File: config.mk
export PLATFORM = ihp-sg13g2
export DESIGN_NAME = rast_tri_queue
export DESIGN_NICKNAME = d
export VERILOG_FILES = /design/src/rtl/rast_tri_queue_pkg.sv /design/src/rtl/rast_tri_queue_mem.sv /design/src/rtl/rast_tri_queue.sv
export SDC_FILE = /design/constraint.sdc
export NUM_CORES = 1
export LEC_CHECK = 0
export ABC_AREA = 1
export BUFFER_PORTS_ARGS = -buffer_cell sg13g2_buf_4
export CORE_UTILIZATION = 55
export CTS_BUF_LIST = sg13g2_buf_4 sg13g2_buf_8 sg13g2_buf_16
export DETAILED_ROUTE_END_ITERATION = 10
export PLACE_DENSITY = 0.84
export SYNTH_ARGS = -nofsm -noshare
export SYNTH_HDL_FRONTEND = slang
export SYNTH_HIERARCHICAL = 1
export SYNTH_SLANG_ARGS = --single-unit
File: constraint.sdc
create_clock -name clk -period 1.15 [get_ports clk]
set_input_delay 0.23 -clock clk [delete_from_list [all_inputs] [get_ports clk]]
set_output_delay 0.23 -clock clk [all_outputs]
set_load 0.01 [all_outputs]
File: src/rtl/rast_tri_queue_pkg.sv
// Shared rast parameters, payload types and helpers for the triangle input queue.
package rast_params;

    localparam int unsigned SIGFIG = 24;
    localparam int unsigned VERTS  = 3;
    localparam int unsigned AXIS   = 3;
    localparam int unsigned COLORS = 3;
    localparam int unsigned QDEPTH = 4;

    typedef logic signed [VERTS-1:0][AXIS-1:0][SIGFIG-1:0] tri_t;
    typedef logic [COLORS-1:0][SIGFIG-1:0]                 color_t;

    // Source of the next head-register contents.
    typedef enum logic [1:0] {
        HEAD_HOLD,
        HEAD_MEM,
        HEAD_IN,
        HEAD_CLR
    } head_sel_e;

    function automatic logic [31:0] sat_inc(input logic [31:0] v);
        return (v == '1) ? v : v + 32'd1;
    endfunction

endpackage

File: src/rtl/rast_tri_queue_mem.sv
// Register-file storage for the triangle queue: one write port, one asynchronous read port.
module rast_tri_queue_mem #(
    parameter int unsigned W     = 288,
    parameter int unsigned DEPTH = 4,
    parameter int unsigned AW    = $clog2(DEPTH)
) (
    input  logic          clk,
    input  logic          we,
    input  logic [AW-1:0] waddr,
    input  logic [W-1:0]  wdata,
    input  logic [AW-1:0] raddr,
    output logic [W-1:0]  rdata
);

    logic [W-1:0] mem [DEPTH];

    always_ff @(posedge clk) begin
        if (we) begin
            mem[waddr] <= wdata;
        end
    end

    assign rdata = mem[raddr];

endmodule

File: src/rtl/rast_tri_queue.sv
// DEPTH-entry first-word-fall-through triangle queue feeding rast R10 inputs.
// Optional statistics counters enabled by macro RAST_TRI_QUEUE_STATS_EN.
module rast_tri_queue #(
    parameter int unsigned SIGFIG = rast_params::SIGFIG,
    parameter int unsigned VERTS  = rast_params::VERTS,
    parameter int unsigned AXIS   = rast_params::AXIS,
    parameter int unsigned COLORS = rast_params::COLORS,
    parameter int unsigned DEPTH  = rast_params::QDEPTH
) (
    input  logic                                           clk,
    input  logic                                           rst,
    input  logic signed [VERTS-1:0][AXIS-1:0][SIGFIG-1:0]  in_tri_S,
    input  logic [COLORS-1:0][SIGFIG-1:0]                  in_color_U,
    input  logic                                           in_valid_H,
    output logic                                           in_ready_H,
    input  logic                                           flush_H,
    output logic signed [VERTS-1:0][AXIS-1:0][SIGFIG-1:0]  tri_R10S,
    output logic [COLORS-1:0][SIGFIG-1:0]                  color_R10U,
    output logic                                           validTri_R10H,
    input  logic                                           halt_RnnnnL,
    output logic [$clog2(DEPTH+1)-1:0]                     count_U
`ifdef RAST_TRI_QUEUE_STATS_EN
    ,
    output logic [31:0]                                    stat_push_U,
    output logic [31:0]                                    stat_pop_U,
    output logic [31:0]                                    stat_stall_U
`endif
);

    import rast_params::*;

    localparam int unsigned CW = $clog2(DEPTH+1);
    localparam int unsigned AW = $clog2(DEPTH);
    localparam int unsigned TW = SIGFIG*VERTS*AXIS;
    localparam int unsigned KW = SIGFIG*COLORS;
    localparam int unsigned W  = TW + KW;
    localparam logic [CW-1:0] FULL = CW'(DEPTH);

    logic [AW-1:0] wr_ptr, rd_ptr, rd_next;
    logic [W-1:0]  rd_word;
    logic          live, push, pop;
    head_sel_e     head_sel;

    // live keeps ready low while reset is asserted even though count is 0.
    assign in_ready_H = live && (count_U < FULL) && !flush_H;
    assign push       = in_valid_H && in_ready_H;
    assign pop        = validTri_R10H && halt_RnnnnL;
    assign rd_next    = rd_ptr + AW'(1);

    rast_tri_queue_mem #(
        .W     (W),
        .DEPTH (DEPTH),
        .AW    (AW)
    ) u_mem (
        .clk   (clk),
        .we    (push),
        .waddr (wr_ptr),
        .wdata ({in_tri_S, in_color_U}),
        .raddr (rd_next),
        .rdata (rd_word)
    );

    // Storage holds every entry including the head; the head register mirrors
    // mem[rd_ptr], so on a pop the successor is either already stored or is
    // the triangle being pushed on the same edge.
    always_comb begin
        head_sel = HEAD_HOLD;
        if (pop) begin
            if (count_U > CW'(1))
                head_sel = HEAD_MEM;
            else if (push)
                head_sel = HEAD_IN;
            else
                head_sel = HEAD_CLR;
        end else if (!validTri_R10H && push) begin
            head_sel = HEAD_IN;
        end
    end

    always_ff @(posedge clk or negedge rst) begin
        if (!rst) begin
            live          <= 1'b0;
            count_U       <= '0;
            wr_ptr        <= '0;
            rd_ptr        <= '0;
            validTri_R10H <= 1'b0;
            tri_R10S      <= '0;
            color_R10U    <= '0;
        end else begin
            live <= 1'b1;
            if (flush_H) begin
                count_U       <= '0;
                wr_ptr        <= '0;
                rd_ptr        <= '0;
                validTri_R10H <= 1'b0;
            end else begin
                if (push) wr_ptr <= wr_ptr + AW'(1);
                if (pop)  rd_ptr <= rd_next;
                case ({push, pop})
                    2'b10:   count_U <= count_U + CW'(1);
                    2'b01:   count_U <= count_U - CW'(1);
                    default: ;
                endcase
                case (head_sel)
                    HEAD_MEM: begin
                        tri_R10S      <= rd_word[W-1:KW];
                        color_R10U    <= rd_word[KW-1:0];
                        validTri_R10H <= 1'b1;
                    end
                    HEAD_IN: begin
                        tri_R10S      <= in_tri_S;
                        color_R10U    <= in_color_U;
                        validTri_R10H <= 1'b1;
                    end
                    HEAD_CLR: validTri_R10H <= 1'b0;
                    default:  ;
                endcase
            end
        end
    end

`ifdef RAST_TRI_QUEUE_STATS_EN
    always_ff @(posedge clk or negedge rst) begin
        if (!rst) begin
            stat_push_U  <= '0;
            stat_pop_U   <= '0;
            stat_stall_U <= '0;
        end else if (flush_H) begin
            stat_push_U  <= '0;
            stat_pop_U   <= '0;
            stat_stall_U <= '0;
        end else begin
            if (push) stat_push_U <= sat_inc(stat_push_U);
            if (pop)  stat_pop_U  <= sat_inc(stat_pop_U);
            if (validTri_R10H && !halt_RnnnnL) stat_stall_U <= sat_inc(stat_stall_U);
        end
    end
`endif

endmodule

# [Word-level counts from Yosys, hierarchy flattened]
# Memory sizes are Yosys's and may differ from the RTL's.
# Cells that the tools add are included.
[op_classes] order_cmp=2 bitwise=1 n_addsub=4 mux=16 n_eq_ne=5 n_reduce_logical=14
[ops] operator="$pmux 216 s2" count=1
[ops] operator="$pmux 72 s2" count=1
[ops] operator="$mux 2" count=7
[ops] operator="$eq 2x2->1 const B" count=3
[ops] operator="$pmux 3 s2" count=1
[ops] operator="$reduce_bool 2->1" count=3
[ops] operator="$reduce_bool 3->1" count=2
[ops] operator="$logic_and 1x1->1" count=5
[ops] operator="$add 2x1->2 const B" count=2
[ops] operator="$eq 2x1->1 const B" count=2
[ops] operator="$mux 1" count=4
[ops] operator="$add 3x1->3 const B" count=1
[ops] operator="$gt 3x1->1 const B" count=1
[ops] operator="$lt 3x3->1 const B" count=1
[ops] operator="$mux 3" count=1
[ops] operator="$sub 3x1->3 const B" count=1
[ops] operator="$logic_not 1->1" count=2
[ops] operator="$pmux 1 s2" count=1
[ops] operator="$reduce_and 2->1" count=1
[ops] operator="$reduce_or 2->1" count=1
[ops] operator="$not 1->1" count=1
[totals] ramBits=1152 out_inout_bits=293 inputBits=293 regBits=297 wordCells=60 mem_count=1
[mem_list] memory="u_mem.mem" depth=4 width=288 read_ports=1 rd_ports_with_merged_regs=0 write_ports=1 line="rast_tri_queue_mem.sv:15" source="logic [W-1:0] mem [DEPTH];"

# [Depth between registers and ports, before layout]
[depth] ltp_word=11 mapped_depth=14 mapped_depth_nobuf=8

# [Modules after synthesis]
# Netlist, hierarchy kept.
[modules_own_cells] module="rast_tri_queue_mem" instances=1 seq_area_each_um2=56435.1 cells_per_inst=7755 area_per_inst_um2=117134.0
[modules_own_cells] module="rast_tri_queue" instances=1 seq_area_each_um2=14549.7 cells_per_inst=1922 area_per_inst_um2=30939.1

# [Worst setup path after synthesis]
# Ideal clock, no wire load.
[synth_timing] kind="input port to flip-flop" start="input flush_H" end="memory u_mem.mem[1][107]" path_buffers=7 t_required_ns=1.033 t_arrival_ns=1.110 cell_stages=14 setup_ns=0.117 setup_slack_ns=-0.077 path_cell_list="buf_4 nor2_2 nand3_1 buf_4 inv_8 buf_8 inv_2 nor2_2 buf_8 buf_16 buf_16 buf_16 nand3_1 nand2_1"
[synth_between] elab_chain_len=5
[synth_rtl] item="start, declared" line="rast_tri_queue.sv:16" source="input logic flush_H,"
[synth_rtl] item="$logic_not 1->1" line="rast_tri_queue.sv:45" source="assign in_ready_H = live && (count_U < FULL) && !flush_H;"
[synth_rtl] item="$logic_and 1x1->1" line="rast_tri_queue.sv:45"
[synth_rtl] item="$logic_and 1x1->1" line="rast_tri_queue.sv:46" source="assign push = in_valid_H && in_ready_H;"
[synth_rtl] item="named net push" line="rast_tri_queue.sv:41" source="logic live, push, pop;"
[synth_rtl] item="$mux 1" line="rast_tri_queue_mem.sv:18" source="if (we) begin"
[synth_rtl] item="$mux 1 (implied by the code)" line="rast_tri_queue_mem.sv:19" source="mem[waddr] <= wdata;"
[synth_rtl] item="end, declared" line="rast_tri_queue_mem.sv:15"
# The timed path passes the listed nets, and every way through them passes these cells.

# [Worst setup path in the final report]
[layout_timing] start="register rd_ptr[1]" end="register color_R10U[30] in the netlist's numbering"
[layout_between] elab_chain_len=3
[layout_rtl] item="start, declared" line="rast_tri_queue.sv:39" source="logic [AW-1:0] wr_ptr, rd_ptr, rd_next;"
[layout_rtl] item="start signal, assigned" line="rast_tri_queue.sv:98" source="if (pop) rd_ptr <= rd_next;"
[layout_rtl] item="$add 2x1->2" line="rast_tri_queue.sv:48" source="assign rd_next = rd_ptr + AW'(1);"
[layout_rtl] item="named net rd_next[1]" line="rast_tri_queue.sv:39"
[layout_rtl] item="$mem_v2 4x288"
[layout_rtl] item="named net rd_word[30]" line="rast_tri_queue.sv:40" source="logic [W-1:0] rd_word;"
[layout_rtl] item="$pmux 72 s2" line="rast_tri_queue.sv:104" source="case (head_sel)"
[layout_rtl] item="end signal, assigned" line="rast_tri_queue.sv:107" source="color_R10U <= rd_word[KW-1:0];"
[layout_rtl] item="end signal, assigned" line="rast_tri_queue.sv:112" source="color_R10U <= in_color_U;"
[layout_rtl] item="end, declared" line="rast_tri_queue.sv:18" source="output logic [COLORS-1:0][SIGFIG-1:0] color_R10U,"
# The timed path passes the listed nets, and every way through them passes these cells.
# A chain may end at the register's enable or synchronous reset.

==> flow_metrics.env <==
export IMPL_cts_max_level=5
export IMPL_cts_tree="built"
export IMPL_ff_latch_area_um2=71000
export IMPL_die_h_um=554
export IMPL_worst_slew_pin_slew_ns=0.279
export IMPL_cts_clk_slew_worst_paths_ns=0.03
export IMPL_cp_max_fo=8
export IMPL_maxCapViolCount=0
export IMPL_final_common_cell="nand2_1"
export IMPL_setup_viol=1465
export IMPL_n_fill_cell=10496
export IMPL_cts_sinks=1449
export IMPL_avgSynthCellArea_um2=15.3
export IMPL_clk_path_buf_depth=4
export IMPL_path_buf_inv=6
export IMPL_layout_nets=13018
export IMPL_ys_seq_area_frac=0.479
export IMPL_holdWs_ns=0.240
export IMPL_numPortBuffers=585
export IMPL_routed_wl_um=403000
export IMPL_grt_usage=0.153
export IMPL_finalNonFillerCells=12736
export IMPL_grt_max_degree=17
export IMPL_violations="max-fanout violations, negative setup slack"
export IMPL_fin_skew_ns=0.0143
export IMPL_hold_viol=0
export IMPL_drv_fanout=1
export IMPL_drtIter0Drc=6911
export IMPL_cts_buffers=231
export IMPL_status="finished, violations left"
export IMPL_drc=0
export IMPL_cp_start_kind="flop"
export IMPL_critPathKind="flop to flop"
export IMPL_drtPass1Iterations=5
export IMPL_ant_nets=0
export IMPL_vias_per_cell=6.08
export IMPL_initial_utilization=0.556
export IMPL_grt_pass1_wl_um=560000
export IMPL_antenna_found_initial=1
export IMPL_dp_cells=12124
export IMPL_hold_class="input port to flop"
export IMPL_arrival_ns=1.94
export IMPL_dieWidth_um=554
export IMPL_powerDensity_nw_per_um2=845
export IMPL_stdcell_area_um2=193000
export IMPL_syn2layout_area_growth_pct=30.2
export IMPL_place_detailed_hpwl_um=258000
export IMPL_place_area_um2=170000
export IMPL_final_cell_mix="4310 x nand2_1, 1446 x dfrbpq_1, 1153 x tiehi, 887 x nand2_2, 748 x buf_4"
export IMPL_nWellTaps=0
export IMPL_finalMaxSlewViolations=0
export IMPL_cp_required_ns=1.46
export IMPL_path_cells="xor2_1 -> buf_2 -> buf_8 -> inv_16 -> buf_2 -> buf_4 -> buf_1 -> nand2_1 -> nor2b_1 -> nor2_1 -> nand2b_1 -> nand3b_1 -> nand2_1"
export IMPL_multi_input_area_um2=62900
export IMPL_clock_fmax_mhz=612
export IMPL_grt_pass1_vias=73358
export IMPL_cp_slowest_cell="nand3b_1"
export IMPL_place_gp_congestion=0.552
export IMPL_wl_per_cell_um=31.6
export IMPL_synth_area_um2=148000
export IMPL_worst_slack_ns=-0.484
export IMPL_rsz0062_at_grt="yes"
export IMPL_synth_seq_cells=1449
export IMPL_clockRootBuffer="buf_16"
export IMPL_synthCells=9677
export IMPL_grt_overflow=0
export IMPL_io_pins=586
export IMPL_setup_tns_ns=-380.27
export IMPL_detailedPlace_worstSlack_ns=-0.627
export IMPL_num_rows=136
export IMPL_fin_crit_sh=1.42
export IMPL_fp_coreArea_um2=266000
export IMPL_die_area_um2=307000
export IMPL_crit_family="simple AND/OR/NAND/NOR gates"
export IMPL_ys_types=27
export IMPL_period_needed_ns=1.63
export IMPL_vias=77443
export IMPL_yosys_warnings=4
export IMPL_drive_gt1_frac=0.229
export IMPL_clk_latency_ns=0.45
export IMPL_vdd_drop_max_uv=101000
export IMPL_power_leakage_nw=6570
export IMPL_worst_setup_path_end_kind="flop"
export IMPL_worst_path_largest_cell_delay_ns=0.21
export IMPL_slew_headroom=0.889
==> per-layer routing <==
layer	wire length [um]	GRT usage	vias up
Metal3	162000	0.230	5041
Metal1	-	-	35975
Metal2	198000	0.380	36327
Metal4	42400	0.0176	100
Metal5	613	0	-
==> cells in the mapped netlist (all sizes together) <==
| cell type | n | area [um^2] |
|---|---|---|
| buf | 671 | 15500 |
| a21oi | 2 | 18.1 |
| xnor2 | 1 | 14.5 |
| nand3 | 587 | 5330 |
| dfrbpq | 1449 | 71000 |
| nand3b | 289 | 3670 |
| nor3 | 1 | 9.07 |
| inv | 17 | 163 |
| tiehi | 2 | 14.5 |
| nor2b | 577 | 5350 |
| nor2 | 588 | 4430 |
| nand2 | 5197 | 39900 |
| o21ai | 6 | 54.4 |
| xor2 | 1 | 14.5 |
| nand2b | 289 | 2630 |
==> what timing repair did <==
action,4_1_cts,5_1_grt
endpoints found under the hold margin,1409,0
pin swaps,58,181
resized for setup,331,447
setup endpoints to repair,1456,1522
setup buffers,38,49
hold buffers,290,0
==> power breakdown <==
group,switching [W],internal [W]
sequential,0.00470,0.0807
clock,0.0166,0.0306
combinational,0.0157,0.0145
==> final timing paths <==
path / start / endpoint / slack [ns] / depth (start not counted)
max in group asynchronous: rst / tri_R10S[68] / -0.06 / 6
max reg2reg: rd_ptr[1] / color_R10U[30] / -0.48 / 13
min in group asynchronous: rst / tri_R10S[40] / 0.44 / 2
min: halt_RnnnnL / rd_ptr[1] / 0.24 / 6
min reg2reg: u_mem/mem[0][265] / u_mem/mem[0][265] / 0.29 / 2
max: rd_ptr[1] / color_R10U[30] / -0.48 / 13
==> cell families after synthesis <==
| logic type | synth area share |
|---|---|
| buf+inv | 0.106 |
| xor+xnor | 0.000196 |
| other cells | 0.0000980 |
| flops | 0.479 |
| simple gates | 0.414 |
| compound gates | 0.000490 |
==> worst reg2reg max path: stages (launching register included) <==
cell	delay (ns)
dfrbpq_2	0.18
xor2_1	0.11
buf_2	0.13
buf_8	0.10
inv_16	0.05
buf_2	0.10
buf_4	0.11
buf_1	0.09
nand2_1	0.05
nor2b_1	0.04
nor2_1	0.08
nand2b_1	0.12
nand3b_1	0.21
nand2_1	0.12
==> layout make-up <==
cell class,instances,area share
diodes,1,0.0000282
clock buffers,242,0.0569
clock inverters,1,0.0000282
inverters,17,0.00111
multi-input cells,7538,0.326
flip-flops and latches,1449,0.368
tie cells,1153,0.0434
repair buffers,2335,0.204
==> metrics by stage <==
step,utilization,total power [W]
CTS,0.709,0.159
global placement,0.637,0.110
detailed placement,0.638,0.111
global route,0.723,0.167
finish,0.723,0.163
floorplan,-,0.0985
==> state kept, by name (all words and copies together) (netlist names) <==
register	cells
live	1
wr_ptr	2
rd_ptr	2
color_R10U	72
validTri_R10H	1
count_U	3
u_mem/mem	1152
tri_R10S	216
(Power assumes the default switching activity.)
